==> src/rtl/led_stretcher_pkg.sv <==
// -----------------------------------------------------------------------------
// led_pkg
// Shared types and helpers for the LED stretcher slice.
//   led_state_t : four-state indicator FSM encoding (2 bits)
//   max_u       : unsigned max, used to size the hold counter
// Optional feature macro used elsewhere in this slice: LED_PWM_EN.
// -----------------------------------------------------------------------------
`timescale 1ns/1ps
package led_pkg;

    typedef enum logic [1:0] {
        OFF      = 2'd0,
        ON_HOLD  = 2'd1,
        ON       = 2'd2,
        OFF_HOLD = 2'd3
    } led_state_t;

    function automatic int max_u(input int a, input int b);
        return (a > b) ? a : b;
    endfunction

endpackage

==> src/rtl/led_stretcher_if.sv <==
// -----------------------------------------------------------------------------
// led_stretcher_if
// Groups the event inputs and indicator outputs of led_stretcher.
//   set_pulse, clr_pulse : one-cycle on/off requests (event source -> stretcher)
//   led_level            : registered indicator level
//   led                  : pin drive (PWM-gated when LED_PWM_EN is defined)
//   busy                 : minimum-time hold in progress
//   duty                 : PWM duty, only present when LED_PWM_EN is defined
// Modports: master = event source / board side, slave = led_stretcher.
// -----------------------------------------------------------------------------
`timescale 1ns/1ps
interface led_stretcher_if #(
    parameter int PWM_BITS = 4
);
    logic set_pulse;
    logic clr_pulse;
    logic led_level;
    logic led;
    logic busy;
`ifdef LED_PWM_EN
    logic [PWM_BITS-1:0] duty;

    modport master (
        output set_pulse, clr_pulse, duty,
        input  led_level, led, busy
    );
    modport slave (
        input  set_pulse, clr_pulse, duty,
        output led_level, led, busy
    );
`else
    modport master (
        output set_pulse, clr_pulse,
        input  led_level, led, busy
    );
    modport slave (
        input  set_pulse, clr_pulse,
        output led_level, led, busy
    );
`endif
endinterface

==> src/rtl/led_stretcher_hold_timer.sv <==
// -----------------------------------------------------------------------------
// hold_timer
// Loadable down-counter for the minimum on/off hold.
//   clk      : system clock
//   rst      : asynchronous active-low reset (count -> 0)
//   load     : load load_val this cycle (takes priority over decrement)
//   load_val : value to load
//   done     : count is zero
// The count only decrements while nonzero, so it never wraps.
// -----------------------------------------------------------------------------
`timescale 1ns/1ps
module hold_timer #(
    parameter int W = 3
) (
    input  logic         clk,
    input  logic         rst,
    input  logic         load,
    input  logic [W-1:0] load_val,
    output logic         done
);

    logic [W-1:0] cnt_reg;
    logic [W-1:0] cnt_next;

    always_comb begin
        cnt_next = cnt_reg;
        if (load) begin
            cnt_next = load_val;
        end else if (cnt_reg != '0) begin
            cnt_next = cnt_reg - W'(1);
        end
    end

    always_ff @(posedge clk or negedge rst) begin
        if (!rst) begin
            cnt_reg <= '0;
        end else begin
            cnt_reg <= cnt_next;
        end
    end

    assign done = (cnt_reg == '0);

endmodule

==> src/rtl/led_stretcher.sv <==
// -----------------------------------------------------------------------------
// led_stretcher
// Turns one-cycle set/clear event pulses into a human-visible indicator level
// with guaranteed minimum on-time (MIN_ON) and off-time (MIN_OFF).
//   clk : system clock, posedge
//   rst : asynchronous active-low reset
//   bus : led_stretcher_if.slave (set_pulse, clr_pulse in; led_level, led,
//         busy out; duty in when LED_PWM_EN is defined)
// Optional macro LED_PWM_EN: adds PWM_BITS parameter, a free-running PWM
// counter and a registered PWM-gated led output. Without it led = led_level.
// A same-cycle set and clear is treated as a set.
// -----------------------------------------------------------------------------
`timescale 1ns/1ps
module led_stretcher
    import led_pkg::*;
#(
    parameter int MIN_ON   = 4,
    parameter int MIN_OFF  = 3
`ifdef LED_PWM_EN
    ,
    parameter int PWM_BITS = 4
`endif
) (
    input  logic            clk,
    input  logic            rst,
    led_stretcher_if.slave  bus
);

    localparam int CNT_W = $clog2(max_u(MIN_ON, MIN_OFF) + 1);
    localparam logic [CNT_W-1:0] ON_LOAD  = CNT_W'(MIN_ON - 1);
    localparam logic [CNT_W-1:0] OFF_LOAD = CNT_W'(MIN_OFF - 1);

    led_state_t       state_reg, state_next;
    logic             led_level_reg, led_level_next;
    logic             pend_set_reg, pend_set_next;
    logic             pend_clr_reg, pend_clr_next;
    logic             timer_load;
    logic [CNT_W-1:0] timer_load_val;
    logic             timer_done;

    logic set_in;
    logic clr_in;

    assign set_in = bus.set_pulse;
    assign clr_in = bus.clr_pulse;

    hold_timer #(
        .W (CNT_W)
    ) u_hold_timer (
        .clk      (clk),
        .rst      (rst),
        .load     (timer_load),
        .load_val (timer_load_val),
        .done     (timer_done)
    );

    always_comb begin
        state_next     = state_reg;
        led_level_next = led_level_reg;
        pend_set_next  = pend_set_reg;
        pend_clr_next  = pend_clr_reg;
        timer_load     = 1'b0;
        timer_load_val = '0;

        case (state_reg)
            OFF: begin
                if (set_in) begin
                    state_next     = ON_HOLD;
                    led_level_next = 1'b1;
                    timer_load     = 1'b1;
                    timer_load_val = ON_LOAD;
                end
            end

            ON_HOLD: begin
                // Last event wins; a simultaneous set overrides the clear.
                if (set_in) begin
                    pend_clr_next = 1'b0;
                end else if (clr_in) begin
                    pend_clr_next = 1'b1;
                end
                if (timer_done) begin
                    pend_clr_next = 1'b0;
                    if (!set_in && (pend_clr_reg || clr_in)) begin
                        state_next     = OFF_HOLD;
                        led_level_next = 1'b0;
                        timer_load     = 1'b1;
                        timer_load_val = OFF_LOAD;
                    end else begin
                        state_next = ON;
                    end
                end
            end

            ON: begin
                // No retrigger: set is ignored while steadily on.
                if (clr_in && !set_in) begin
                    state_next     = OFF_HOLD;
                    led_level_next = 1'b0;
                    timer_load     = 1'b1;
                    timer_load_val = OFF_LOAD;
                end
            end

            OFF_HOLD: begin
                if (set_in) begin
                    pend_set_next = 1'b1;
                end else if (clr_in) begin
                    pend_set_next = 1'b0;
                end
                if (timer_done) begin
                    pend_set_next = 1'b0;
                    if (set_in || (pend_set_reg && !clr_in)) begin
                        state_next     = ON_HOLD;
                        led_level_next = 1'b1;
                        timer_load     = 1'b1;
                        timer_load_val = ON_LOAD;
                    end else begin
                        state_next = OFF;
                    end
                end
            end

            default: begin
                state_next     = OFF;
                led_level_next = 1'b0;
                pend_set_next  = 1'b0;
                pend_clr_next  = 1'b0;
            end
        endcase
    end

    always_ff @(posedge clk or negedge rst) begin
        if (!rst) begin
            state_reg     <= OFF;
            led_level_reg <= 1'b0;
            pend_set_reg  <= 1'b0;
            pend_clr_reg  <= 1'b0;
        end else begin
            state_reg     <= state_next;
            led_level_reg <= led_level_next;
            pend_set_reg  <= pend_set_next;
            pend_clr_reg  <= pend_clr_next;
        end
    end

    assign bus.led_level = led_level_reg;
    assign bus.busy      = (state_reg == ON_HOLD) || (state_reg == OFF_HOLD);

`ifdef LED_PWM_EN
    logic [PWM_BITS-1:0] pwm_cnt_reg;
    logic                led_pwm_reg;

    // Gate is registered, so led lags the compare by one cycle.
    always_ff @(posedge clk or negedge rst) begin
        if (!rst) begin
            pwm_cnt_reg <= '0;
            led_pwm_reg <= 1'b0;
        end else begin
            pwm_cnt_reg <= pwm_cnt_reg + PWM_BITS'(1);
            led_pwm_reg <= led_level_reg & (pwm_cnt_reg < bus.duty);
        end
    end

    assign bus.led = led_pwm_reg;
`else
    assign bus.led = led_level_reg;
`endif

endmodule
==> src/flat_wrapper.sv <==
// flat-port wrapper written by rule: the top's interface ports become plain ports
module led_stretcher_flat import led_pkg::*;
#(
    parameter int MIN_ON   = 4,
    parameter int MIN_OFF  = 3

)
  (clk, rst, bus_set_pulse, bus_clr_pulse, bus_led_level, bus_led, bus_busy);
  led_stretcher_if bus_i ();
  input  logic clk;
  input  logic rst;
  input wire logic [$bits(bus_i.set_pulse)-1:0] bus_set_pulse;
  input wire logic [$bits(bus_i.clr_pulse)-1:0] bus_clr_pulse;
  output wire logic [$bits(bus_i.led_level)-1:0] bus_led_level;
  output wire logic [$bits(bus_i.led)-1:0] bus_led;
  output wire logic [$bits(bus_i.busy)-1:0] bus_busy;
  assign bus_i.set_pulse = bus_set_pulse;
  assign bus_i.clr_pulse = bus_clr_pulse;
  assign bus_led_level = bus_i.led_level;
  assign bus_led = bus_i.led;
  assign bus_busy = bus_i.busy;
  led_stretcher #(.MIN_ON(MIN_ON), .MIN_OFF(MIN_OFF)) u_core (.clk(clk), .rst(rst), .bus(bus_i));
endmodule
==> config.mk <==
export PLATFORM = asap7
export DESIGN_NAME = led_stretcher_flat
export DESIGN_NICKNAME = d
export VERILOG_FILES = /design/src/rtl/led_stretcher_pkg.sv /design/src/rtl/led_stretcher_if.sv /design/src/rtl/led_stretcher_hold_timer.sv /design/src/rtl/led_stretcher.sv /design/src/flat_wrapper.sv
export SDC_FILE = /design/constraint.sdc
export NUM_CORES = 1
export LEC_CHECK = 0
export ABC_AREA = 1
export BUFFER_PORTS_ARGS = -buffer_cell BUFx3_ASAP7_75t_R
export CAP_MARGIN = 25
export CELL_PAD_IN_SITES_DETAIL_PLACEMENT = 1
export CELL_PAD_IN_SITES_GLOBAL_PLACEMENT = 2
export CORE_MARGIN = 1.5
export CORE_UTILIZATION = 30
export CORNER = BC
export DETAILED_ROUTE_END_ITERATION = 10
export PLACE_DENSITY = 0.76
export SYNTH_ARGS = -nofsm -noshare
export SYNTH_HDL_FRONTEND = slang
export SYNTH_HIERARCHICAL = 1
export SYNTH_MINIMUM_KEEP_SIZE = 0
export SYNTH_SLANG_ARGS = --single-unit
==> constraint.sdc <==
# times in ps, capacitances in fF
create_clock -name clk -period 190 [get_ports clk]
set_input_delay 9.5 -clock clk [delete_from_list [all_inputs] [get_ports clk]]
set_output_delay 9.5 -clock clk [all_outputs]
set_load 1 [all_outputs]
### Word-level counts from Yosys, hierarchy flattened

Cells that the tools add are included.

* bits of input ports: 4
* word-level logic and storage cells: 68
* output and inout port bits: 3
* flip-flop bits (word level): 8

* $add $sub $neg: 1
* equal/unequal tests: 9
* reductions and logical operators: 17
* multiplexer cells: 36

Operator list (number)
* $mux 1: 20
* $mux 2: 8
* $mux 3: 4
* $pmux 3 s4: 1
* $ne 2x1->1 const B: 5
* $pmux 1 s4: 2
* $pmux 2 s4: 1
* $reduce_and 6->1: 1
* $reduce_bool 3->1: 2
* $eq 2x2->1 const B: 2
* $reduce_and 2->1: 2
* $reduce_and 4->1: 1
* $logic_and 1x1->1: 3
* $logic_not 3->1: 1
* $logic_or 1x1->1: 3
* $sub 3x1->3 const B: 1
* $eq 2x1->1 const B: 1
* $logic_not 1->1: 2
* $logic_not 2->1: 1
* $ne 2x2->1 const B: 1
* $reduce_bool 2->1: 1

### Longest topological paths before layout

Gate-level depths: netlist (run 1).

* depth after elaboration: 7
* depth in mapped cells: 9
* depth with buffers taken out: 9

### Cells and area by module

The synthesis (run 1) kept the hierarchy.

By module, submodules not included
* led_stretcher: cells an instance 48, sequential area each 1.895 µm², instances 1, area each 6.138 µm²
* hold_timer: cells an instance 20, sequential area each 1.137 µm², instances 1, area each 2.756 µm²

### Worst setup path before layout (run 1)

Ideal clock, no wire load.

* path kind: register -> register
* from: register u_core.u_hold_timer.cnt_reg[0]
* to: register u_core.u_hold_timer.cnt_reg[1]
* cell stages (with the launch flop): 10
* library setup time: 15.1 ps
* required time: 174.9 ps
* buffers on the path: 0
* arrival: 189.3 ps
* clock period less this slack: 204.5 ps
* slack: -14.5 ps
* path through: DFFASRHQNx1 > NAND2x2 > NOR2x2 > NOR2x1 > AOI21x1 > NAND2x2 > NOR2x1 > INVx1 > NOR2x1 > AOI21x1

* longest elaborated chain between the ends: 4
* elaborated cells on any way between the ends: 12
* those cells by class: 1 x add/sub; 8 x mux; 3 x reduce/logical

Ends and longest elaborated chain
* from (decl): RTL line led_stretcher_hold_timer.sv:22 `logic [W-1:0] cnt_reg;`
* from (signal assigned): RTL line led_stretcher_hold_timer.sv:38 `cnt_reg <= cnt_next;`
* $logic_not 3->1 (*): RTL line led_stretcher_hold_timer.sv:42 `assign done = (cnt_reg == '0);`
* via u_core.timer_done: RTL line led_stretcher.sv:39 `logic timer_done;`
* $mux 1 (on tied branches): RTL line led_stretcher.sv:111, led_stretcher.sv:82
* $pmux 1 s4 (*): RTL line led_stretcher.sv:65 `case (state_reg)`
* via u_core.timer_load: RTL line led_stretcher.sv:37 `logic timer_load;`
* $mux 3 / $reduce_bool 2->1 (equally long branches)

Mark *: on every way through the listed nets, which the timed path passes. The rest lies on a longest branch. The select of a mux whose other input is x is not followed.
A chain may end at the register's enable or synchronous reset.

### Final worst setup path (run 1)

* from: register u_core.state_reg[1]
* to: register u_core.u_hold_timer.cnt_reg[1]

* longest elaborated chain between the ends: 3
* elaborated cells on any way between the ends: 8
* those cells by class: 3 x eq/ne; 3 x mux; 2 x reduce/logical

Ends and longest elaborated chain
* from (decl): RTL line led_stretcher.sv:33 `led_state_t state_reg, state_next;`
* from (signal assigned): RTL line led_stretcher.sv:140 `state_reg <= state_next;`
* $eq 2x2->1, or another cell as far along: RTL line led_stretcher.sv:65
* $pmux 1 s4 (*): RTL line led_stretcher.sv:65
* via u_core.timer_load: RTL line led_stretcher.sv:37
* $mux 3 / $reduce_bool 2->1 (equally long branches)

Mark *: on every way through the listed nets, which the timed path passes. The rest lies on a longest branch.

==> results of run 1 <==
-- cell usage in the layout, fill, tap and decap left out, types with 4 or more instances in the layout --
cell,instances
NOR2x1,6
BUFx2,6
TIEHIx1,8
OAI21x1,6
BUFx3,10
NAND2x1,8
DFFASRHQNx1,8
AOI21x1,6
NOR2x2,4
INVx1,8
-- cells in the mapped netlist, types with 2 or more instances --
| master | count | area (µm²) |
|---|---|---|
| NOR2x1 | 7 | 0.612 |
| INVx1 | 9 | 0.394 |
| INVx2 | 2 | 0.117 |
| DFFASRHQNx1 | 8 | 3.03 |
| TIEHIx1 | 2 | 0.0875 |
| OA21x2 | 2 | 0.204 |
| NAND2x1 | 8 | 0.700 |
| NOR2x2 | 3 | 0.437 |
| NAND2x2 | 3 | 0.437 |
| AOI21x1 | 6 | 0.700 |
| OAI21x1 | 6 | 0.700 |
-- worst max-delay path by stage --
stage / from / slack [ps] / endpoint
after CTS: u_core/state_reg[1]$_DFFE_PN0P_ / 9 / u_core/u_hold_timer/cnt_reg[1]$_DFFE_PN0P_
after global routing: u_core/state_reg[1]$_DFFE_PN0P_ / 1 / u_core/u_hold_timer/cnt_reg[1]$_DFFE_PN0P_
final: u_core/state_reg[1]$_DFFE_PN0P_ / 9 / u_core/u_hold_timer/cnt_reg[1]$_DFFE_PN0P_
after detailed placement: u_core/state_reg[1]$_DFFE_PN0P_ / 10 / u_core/u_hold_timer/cnt_reg[1]$_DFFE_PN0P_
after floorplan: u_core/u_hold_timer/cnt_reg[0]$_DFFE_PN0P_ / 0.3 / u_core/u_hold_timer/cnt_reg[1]$_DFFE_PN0P_
after global placement: u_core/state_reg[1]$_DFFE_PN0P_ / 13 / u_core/u_hold_timer/cnt_reg[1]$_DFFE_PN0P_
-- per-stage QoR --
stage,util,worst slack [ps],instances
after floorplan,-,0.287,74
after global placement,0.395,13.4,120
after detailed placement,0.395,9.62,120
after CTS,0.411,8.71,126
after global routing,0.411,0.961,126
final,0.411,9.03,126
-- layer usage --
layer | vias up | share of wire | GRT usage
M1 | 236 | - | -
M2 | 301 | 0.43 | 0.0623
M3 | 13 | 0.45 | 0.0519
M4 | 8 | 0.058 | 0.0124
M5 | 0 | 0.058 | 0.0174
M6 | 0 | 0 | 0
M7 | - | 0 | 0
-- kinds of logic (layout without fill, tap and decap cells) --
logic type | after synthesis | after routing | synth area share
other | 3 | 9 | 0.0148
DFF | 8 | 8 | 0.341
buffers and inverters | 16 | 30 | 0.134
and+or+nand+nor | 25 | 25 | 0.303
AOI/OAI and AO/OA | 16 | 16 | 0.207
-- what timing repair did --
action	CTS	global route
hold buffers	3	0
hold endpoints to repair	9	0
setup endpoints to repair	0	0
-- layout make-up --
| class | instances | area [µm²] |
|---|---|---|
| Timing Repair Buffer | 14 | 1.24 |
| Multi-Input combinational cell | 41 | 4.59 |
| Clock buffer | 3 | 0.219 |
| Tap cell | 38 | 1.11 |
| Inverter | 13 | 0.787 |
| Tie cell | 9 | 0.394 |
| Fill cell | 190 | 16.3 |
| Sequential cell | 8 | 3.03 |
-- worst register-to-register path: cells and delay by family, from the launching register on --
kind,cells,stage delay (ps)
AND/OR/NAND/NOR,5,69
flip-flops,1,60
buffers and inverters,2,28
AO/OA/AOI/OAI,1,10
-- power groups by stage --
| stage | logic [mW] | clock network, mW | registers [mW] |
|---|---|---|---|
| 2_1_floorplan | 0.331 | 0 | 0.149 |
| 3_3_place_gp | 0.396 | 0 | 0.145 |
| 3_5_place_dp | 0.398 | 0 | 0.146 |
| 4_1_cts | 0.401 | 0.0442 | 0.144 |
| 5_1_grt | 0.417 | 0.0469 | 0.145 |
| 6_report | 0.394 | 0.0433 | 0.144 |
==> results.sh, run 1 <==
export IMPL_grt_max_degree=9
export IMPL_via_per_inst=4.43
export IMPL_fin_skew_ps=1.60
export IMPL_crit_required_ps=204
export IMPL_rsz0062_at_grt="no"
export IMPL_io_buffers=6
export IMPL_overflow=0
export IMPL_stdcell_area_um2=11.4
export IMPL_areaGrowthSynthToFinish_pct=27.9
export IMPL_ys_warnings_count=34
export IMPL_clock_latency_ps=28
export IMPL_finalSetupViolCount=0
export IMPL_cp_top_family="simple AND/OR/NAND/NOR gates"
export IMPL_worst_path_max_delay_cell="DFFASRHQNx1"
export IMPL_end_kind="flop"
export IMPL_leakage_nw=5.53
export IMPL_relSlewSlack=0.846
export IMPL_power_density_mw_per_mm2=51100
export IMPL_r2r_end="u_core/u_hold_timer/cnt_reg[1]$_DFFE_PN0P_"
export IMPL_cap_violations=0
export IMPL_criticalPathCategory="reg2reg"
export IMPL_coreArea_um2=27.7
export IMPL_drc_errors=0
export IMPL_switching_share=0.489
export IMPL_io_pins=7
export IMPL_status="completed"
export IMPL_chipHeight_um=8.44
export IMPL_clkTransAtPathRegs_ps=12
export IMPL_crit_cells=8
export IMPL_wl_m2_um=59
export IMPL_dr_pass1_iters=2
export IMPL_cts_buffers=3
export IMPL_p_clk_frac=0.075
export IMPL_r2r_slack_ps=9
export IMPL_p_seq_frac=0.247
export IMPL_fmax_mhz=5530
export IMPL_hold_ws_ps=0.940
export IMPL_comb_power_share=0.678
export IMPL_crit_chain="INVx2 -> NOR2x2 -> NAND2x1 -> NAND2x1 -> NOR2x2 -> INVx2 -> NOR2x1 -> AOI21x1"
export IMPL_ys_flop_type="DFFASRHQNx1"
export IMPL_cts_tree="done"
export IMPL_synth_avg_cell_area_um2=0.131
export IMPL_finalHoldViolCount=0
export IMPL_hold_class="in2async"
export IMPL_power_switching_mw=0.284
export IMPL_place_area_um2=10.9
export IMPL_dieArea_um2=71.3
export IMPL_min_period_ps=181
export IMPL_critPathLaunchType="flop"
export IMPL_path_buf_inv=2
export IMPL_synth_seq_cells=8
export IMPL_start_util=0.321
export IMPL_ctsLongestPathBuffers=2
export IMPL_synthCells=68
export IMPL_largest_reg_flops=3
export IMPL_fin_nets=94
export IMPL_dpl_hpwl_um=120
export IMPL_first_iter_violations=20
export IMPL_vias=558
export IMPL_cts_resized=0
export IMPL_gp_congestion=0.469
export IMPL_drive_gt1_frac=0.386
export IMPL_min_period_over_period=0.953
export IMPL_regToRegStartpoint="u_core/state_reg[1]$_DFFE_PN0P_"
export IMPL_crit_path_max_incr_delay_ps=60
export IMPL_internal_power_mw=0.297
export IMPL_wl_m3_um=62
export IMPL_path_max_fanout=6
export IMPL_synth_distinct_cells=23
export IMPL_routed_wirelength_um=138
export IMPL_wl_m4_um=8
export IMPL_rows=19
export IMPL_grt_total_usage=0.0291
export IMPL_tightest_slew_ps=49.2
export IMPL_p_total_mw=0.581
export IMPL_post_cts_setup_buffers=0
export IMPL_diodes=0
export IMPL_maxSlewViolCount=0
export IMPL_dieWidth_um=8.44
export IMPL_vdd_drop_max_mv=16.8
export IMPL_arrival_ps=195
export IMPL_syn_area_um2=8.89
export IMPL_cts_sinks=8
export IMPL_synth_async_sr_flop_share=1.00
export IMPL_rr_worst_depth=8
export IMPL_setup_tns_final_ps=0
export IMPL_ant_nets=0
export IMPL_grt_pass1_wl_um=251
export IMPL_h_tree_depth=1
export IMPL_wl_per_cell_um=1.10
export IMPL_seq_area_frac_synth=0.341
export IMPL_root_buffer="BUFx2"
export IMPL_grt_pass1_vias=577
Note: power is estimated with default switching activity, not from simulation.
==> run 2: changes to the inputs <==
--- a/config.mk
+++ b/config.mk
@@ -5,16 +5,16 @@
 export SDC_FILE = /design/constraint.sdc
 export NUM_CORES = 1
 export LEC_CHECK = 0
-export ABC_AREA = 1
+export ABC_AREA = 0
 export BUFFER_PORTS_ARGS = -buffer_cell BUFx3_ASAP7_75t_R
 export CAP_MARGIN = 25
 export CELL_PAD_IN_SITES_DETAIL_PLACEMENT = 1
 export CELL_PAD_IN_SITES_GLOBAL_PLACEMENT = 2
 export CORE_MARGIN = 1.5
-export CORE_UTILIZATION = 30
+export CORE_UTILIZATION = 32
 export CORNER = BC
 export DETAILED_ROUTE_END_ITERATION = 10
-export PLACE_DENSITY = 0.76
+export PLACE_DENSITY = 0.81
 export SYNTH_ARGS = -nofsm -noshare
 export SYNTH_HDL_FRONTEND = slang
 export SYNTH_HIERARCHICAL = 1
==> results.sh, run 2 <==
export IMPL_status="completed"
export IMPL_ctsLongestPathBuffers=2
export IMPL_diodes=0
export IMPL_relSlewSlack=0.882
export IMPL_wl_m2_um=50
export IMPL_syn_area_um2=7.06
export IMPL_finalHoldViolCount=0
export IMPL_stdcell_area_um2=9.40
export IMPL_multi_input_area_um2=2.95
export IMPL_routed_wirelength_um=127
export IMPL_synth_comb_area_leader="compound AO/OA/AOI/OAI gates"
export IMPL_nFillCells=138
export IMPL_arrival_ps=206
export IMPL_vdd_drop_max_mv=10.5
export IMPL_areaGrowthSynthToFinish_pct=33.3
export IMPL_pre_cts_slack_ps=-6.13
export IMPL_ys_warnings_count=34
export IMPL_dr_pass1_iters=2
export IMPL_synth_xor_area_frac=0
export IMPL_ys_top_cells_by_area="DFFASRHQNx1 43%, INVx1 6.8%, OA211x2 6.6%, AO21x2 4.3%, BUFx6f 4.1%"
export IMPL_synth_async_sr_flop_share=1.00
export IMPL_grt_max_degree=9
export IMPL_io_pins=7
export IMPL_drive_gt1_frac=0.459
export IMPL_h_tree_depth=1
export IMPL_seq_area_um2=3.03
export IMPL_cap_violations=0
export IMPL_synth_simple_area_share=0.103
export IMPL_end_kind="flop"
export IMPL_via_per_inst=4.86
export IMPL_drc_errors=0
export IMPL_largest_reg_flops=3
export IMPL_synth_common_cells="11 x INVx1, 8 x DFFASRHQNx1, 4 x OA211x2"
export IMPL_cts_buffers=3
export IMPL_critPathLaunchType="flop"
export IMPL_netlist_area_leader_share=0.430
export IMPL_synth_distinct_cells=22
export IMPL_dieWidth_um=7.70
export IMPL_synth_top_area_cell="DFFASRHQNx1"
export IMPL_fin_ws_ps=7.12
export IMPL_crit_required_ps=213
export IMPL_maxSlewViolCount=0
export IMPL_gp_congestion=0.499
export IMPL_fin_nets=80
export IMPL_cts_tree="done"
export IMPL_synth_fa_ha_area_frac=0
export IMPL_path_max_fanout=4
export IMPL_fmax_mhz=5470
export IMPL_tightest_slew_ps=37.6
export IMPL_cts_sinks=8
export IMPL_synth_seq_cells=8
export IMPL_io_buffers=6
export IMPL_coreArea_um2=20.1
export IMPL_dp_cells=98
export IMPL_fin_skew_ps=1.28
export IMPL_rows=16
export IMPL_wl_m4_um=10
export IMPL_grt_total_usage=0.0303
export IMPL_criticalPathCategory="reg2reg"
export IMPL_wl_m3_um=62
export IMPL_dieArea_um2=59.2
export IMPL_min_period_ps=183
export IMPL_synth_avg_cell_area_um2=0.133
export IMPL_synthCells=53
export IMPL_overflow=0
export IMPL_clock_latency_ps=27
export IMPL_clkTransAtPathRegs_ps=11
export IMPL_root_buffer="BUFx2"
export IMPL_start_util=0.352
export IMPL_final_common_cell="BUFx3"
export IMPL_synth_compound_gate_area_share=0.312
export IMPL_layout_common_cells="12 x BUFx3, 10 x INVx1, 8 x DFFASRHQNx1, 8 x TIEHIx1, 6 x BUFx2"
export IMPL_hold_class="in2async"
export IMPL_seq_area_frac_synth=0.430
export IMPL_grt_pass1_wl_um=221
export IMPL_p_total_mw=0.455
export IMPL_first_iter_violations=13
export IMPL_grt_pass1_vias=504
export IMPL_ys_flop_type="DFFASRHQNx1"
export IMPL_ant_nets=0
export IMPL_layout_cells_non_filler=106
export IMPL_place_area_um2=8.78
export IMPL_chipHeight_um=7.70
export IMPL_leakage_nw=4.09
export IMPL_rsz0062_at_grt="no"
export IMPL_min_period_over_period=0.963
export IMPL_power_density_mw_per_mm2=48400
export IMPL_yosysMostFrequentCell="INVx1"
export IMPL_finalSetupViolCount=0
export IMPL_dpl_hpwl_um=103
export IMPL_vias=515
export IMPL_wl_per_cell_um=1.20
run 2: changes by cell type after synthesis, sizes merged, moves of 2 or more:
cell / change
OR3: +2
AO21: +4
NOR2: -8
AOI21: -5
OA211: +4
AND3: +2
OAI21: -4
NAND2: -11
AO32: +2
run 2: routing by layer:
layer,share of wire,GRT usage
M7,0,0
M6,0,0
M5,0.024,0.0115
M4,0.079,0.0198
M3,0.49,0.0583
M2,0.39,0.0587
run 2: final cells by class:
class                           instances  area share
Sequential cell                         8       0.322
Clock buffer                            3      0.0233
Inverter                               13      0.0651
Tie cell                                9      0.0419
Tap cell                               32      0.0992
Multi-Input combinational cell         26       0.313
Timing Repair Buffer                   15       0.135
run 2: repair_timing:
action / CTS / global route
endpoints found under the hold margin: 9 / 0
setup endpoints to repair: 2 / 1
setup buffers: 2 / 0
resized for setup: 0 / 1
hold buffers: 3 / 0
run 2: report_power, final:
| group | switching, mW | internal (mW) | total, mW |
|---|---|---|---|
| sequential | 0.0240 | 0.110 | 0.133 |
| combinational | 0.129 | 0.151 | 0.280 |
| clock | 0.0200 | 0.0211 | 0.0411 |
| total | 0.173 | 0.282 | 0.455 |
run 2: cells by family (layout without fill, tap and decap cells):
group,count (synthesis),after routing
other,3,9
and+or+nand+nor,7,7
DFF,8,8
buffers and inverters,16,31
AOI/OAI and AO/OA,19,19
run 2: metrics by stage:
stage / hold slack, ps / TNS, ps / utilization
final: 0.527 / 0 / 0.469
after CTS: 0.178 / 0 / 0.468
after floorplan: -7.40 / 0 / -
after global routing: 0.406 / 0 / 0.469
after global placement: 12.2 / -8.68 / 0.438
after detailed placement: 11.7 / -12.0 / 0.438
run 2: critical path, stage by stage, from the launching register on:
cell,delay [ps]
DFFASRHQNx1,46
INVx1,9
OA211x2,20
AOI211x1,8
AO221x2,32
INVx2,12
INVx2,7
OA211x2,25
AO21x2,18
run 2: final timing paths:
path	from	end	slack, ps	cells past startpoint
max	u_core/pend_clr_reg$_DFFE_PN0P_	u_core/u_hold_timer/cnt_reg[2]$_DFFE_PN0P_	7	8
min	rst	u_core/pend_clr_reg$_DFFE_PN0P_	0.5	3
max reg2reg	u_core/pend_clr_reg$_DFFE_PN0P_	u_core/u_hold_timer/cnt_reg[2]$_DFFE_PN0P_	7	8
min reg2reg	u_core/pend_clr_reg$_DFFE_PN0P_	u_core/pend_clr_reg$_DFFE_PN0P_	40	1
max in group asynchronous	rst	u_core/pend_set_reg$_DFFE_PN0P_	177	3
min in group clk	bus_clr_pulse	u_core/pend_set_reg$_DFFE_PN0P_	0.6	3
==> run 3: changes to the inputs <==
--- a/config.mk
+++ b/config.mk
@@ -11,12 +11,15 @@
 export CELL_PAD_IN_SITES_DETAIL_PLACEMENT = 1
 export CELL_PAD_IN_SITES_GLOBAL_PLACEMENT = 2
 export CORE_MARGIN = 1.5
-export CORE_UTILIZATION = 32
+export CORE_UTILIZATION = 34
 export CORNER = BC
+export CTS_BUF_LIST = BUFx4_ASAP7_75t_R BUFx8_ASAP7_75t_R
+export CTS_CLUSTER_SIZE = 16
 export DETAILED_ROUTE_END_ITERATION = 10
-export PLACE_DENSITY = 0.81
+export PLACE_DENSITY = 0.84
 export SYNTH_ARGS = -nofsm -noshare
 export SYNTH_HDL_FRONTEND = slang
 export SYNTH_HIERARCHICAL = 1
 export SYNTH_MINIMUM_KEEP_SIZE = 0
 export SYNTH_SLANG_ARGS = --single-unit
+export TNS_END_PERCENT = 5
==> results.sh, run 3 (synthesis gave the netlist of run 2 again) <==
export IMPL_finalSetupViolCount=0
export IMPL_start_util=0.360
export IMPL_final_common_cell="BUFx3"
export IMPL_power_density_mw_per_mm2=50100
export IMPL_tightest_slew_ps=32.9
export IMPL_fin_util=0.492
export IMPL_areaGrowthSynthToFinish_pct=36.6
export IMPL_wl_m4_um=10
export IMPL_grt_total_usage=0.0349
export IMPL_status="completed"
export IMPL_finalHoldViolCount=0
export IMPL_min_period_over_period=0.962
export IMPL_cts_sinks=8
export IMPL_largest_reg_flops=3
export IMPL_h_tree_depth=1
export IMPL_vdd_drop_max_mv=10.9
export IMPL_arrival_ps=213
export IMPL_overflow=0
export IMPL_criticalPathCategory="reg2reg"
export IMPL_io_buffers=6
export IMPL_ant_nets=0
export IMPL_hold_class="in2reg"
export IMPL_layout_cells_non_filler=108
export IMPL_routed_wirelength_um=150
export IMPL_diodes=0
export IMPL_path_max_fanout=4
export IMPL_wl_m2_um=53
export IMPL_cts_tree="done"
export IMPL_crit_required_ps=220
export IMPL_leakage_nw=4.28
export IMPL_chipHeight_um=7.56
export IMPL_end_kind="flop"
export IMPL_vias=525
export IMPL_dp_cells=98
export IMPL_grt_max_degree=9
export IMPL_rows=16
export IMPL_relSlewSlack=0.897
export IMPL_clkTransAtPathRegs_ps=9
export IMPL_via_per_inst=4.86
export IMPL_drc_errors=0
export IMPL_dieWidth_um=7.56
export IMPL_fin_skew_ps=0.741
export IMPL_fmax_mhz=5470
export IMPL_clock_latency_ps=34
export IMPL_grt_pass1_vias=532
export IMPL_drive_gt1_frac=0.474
export IMPL_critPathLaunchType="flop"
export IMPL_gp_congestion=0.490
export IMPL_cap_violations=0
export IMPL_dr_pass1_iters=4
export IMPL_nFillCells=139
export IMPL_wl_per_cell_um=1.39
export IMPL_io_pins=7
export IMPL_layout_common_cells="12 x BUFx3, 10 x INVx1, 8 x DFFASRHQNx1, 8 x TIEHIx1, 5 x BUFx2"
export IMPL_ctsLongestPathBuffers=2
export IMPL_min_period_ps=183
export IMPL_crit_path_max_incr_delay_ps=46
export IMPL_grt_pass1_wl_um=245
export IMPL_maxSlewViolCount=0
export IMPL_coreArea_um2=19.6
export IMPL_first_iter_violations=61
export IMPL_fin_nets=82
export IMPL_cts_buffers=3
export IMPL_wl_m3_um=82
export IMPL_root_buffer="BUFx4"
export IMPL_rsz0062_at_grt="no"
export IMPL_crit_chain="INVx1 -> OA211x2 -> AOI211x1 -> AO221x2 -> INVx2 -> INVx2 -> OA211x2 -> AO21x2"
export IMPL_worst_path_max_delay_cell="DFFASRHQNx1"
export IMPL_setup_tns_final_ps=0
export IMPL_dpl_hpwl_um=116
export IMPL_dieArea_um2=57.1
-- run 3: cell count changes in the layout (fill, tap and decap cells not counted) --
| cell | previous run | this run |
|---|---|---|
| BUFx4 | 0 | 3 |
| BUFx2 | 6 | 5 |
-- run 3: area by class of cell --
class	instances	area, µm²	share of cell area
multi-input combinational	26	2.95	0.306
sequential	8	3.03	0.315
timing repair buffer	17	1.41	0.147
clock buffer	3	0.306	0.0318
tie	9	0.394	0.0408
inverter	13	0.612	0.0635
tap	32	0.933	0.0968
-- run 3: critical path, delay by kind of cell (launching register included) --
kind                   cells  cell delay (ps)
flip-flops                 1               46
AO/OA/AOI/OAI              5              104
buffers and inverters      3               28
-- run 3: path summary, 6_finish.rpt --
check	to	depth (start not counted)	start	slack, ps
max in group asynchronous	u_core/state_reg[1]$_DFFE_PN0P_	4	rst	172
min reg2reg	u_core/pend_clr_reg$_DFFE_PN0P_	1	u_core/pend_clr_reg$_DFFE_PN0P_	42
min in group asynchronous	u_core/u_hold_timer/cnt_reg[0]$_DFFE_PN0P_	4	rst	8
min	u_core/pend_clr_reg$_DFFE_PN0P_	4	bus_clr_pulse	6
max	u_core/u_hold_timer/cnt_reg[2]$_DFFE_PN0P_	8	u_core/pend_clr_reg$_DFFE_PN0P_	7
max reg2reg	u_core/u_hold_timer/cnt_reg[2]$_DFFE_PN0P_	8	u_core/pend_clr_reg$_DFFE_PN0P_	7
-- run 3: per-layer routing --
metal,global-route usage,share of wire,vias to the layer above
M7,0,0,-
M6,0,0,0
M5,0.00657,0.020,0
M4,0.0215,0.067,5
M3,0.0762,0.55,21
M2,0.0641,0.35,287
M1,-,-,212
-- run 3: where the power goes --
part           total [mW]  leakage (nW)  switching, mW  internal (mW)
registers           0.132         0.920         0.0226          0.110
logic               0.293          3.13          0.137          0.156
clock network      0.0574         0.228         0.0199         0.0375
total               0.483          4.28          0.179          0.303
-- run 3: per-stage QoR --
stage                     hold slack [ps]  instance area [µm²]  power [mW]  worst slack (ps)
final                                5.70                 9.64       0.483              7.26
after global routing                 6.40                 9.64       0.501              1.07
after CTS                            5.19                 9.62       0.482              4.52
after detailed placement             11.6                 8.78       0.403             -7.58
after global placement               11.9                 8.78       0.398             -6.93
after floorplan                     -7.40                 7.33       0.355              2.30
-- run 3: repair_timing --
item | 4_1_cts | 5_1_grt
setup buffers | 2 | 0
hold buffers | 5 | 0
hold endpoints to repair | 9 | 0
gates resized for setup | 0 | 1
endpoints found under the setup margin | 2 | 2
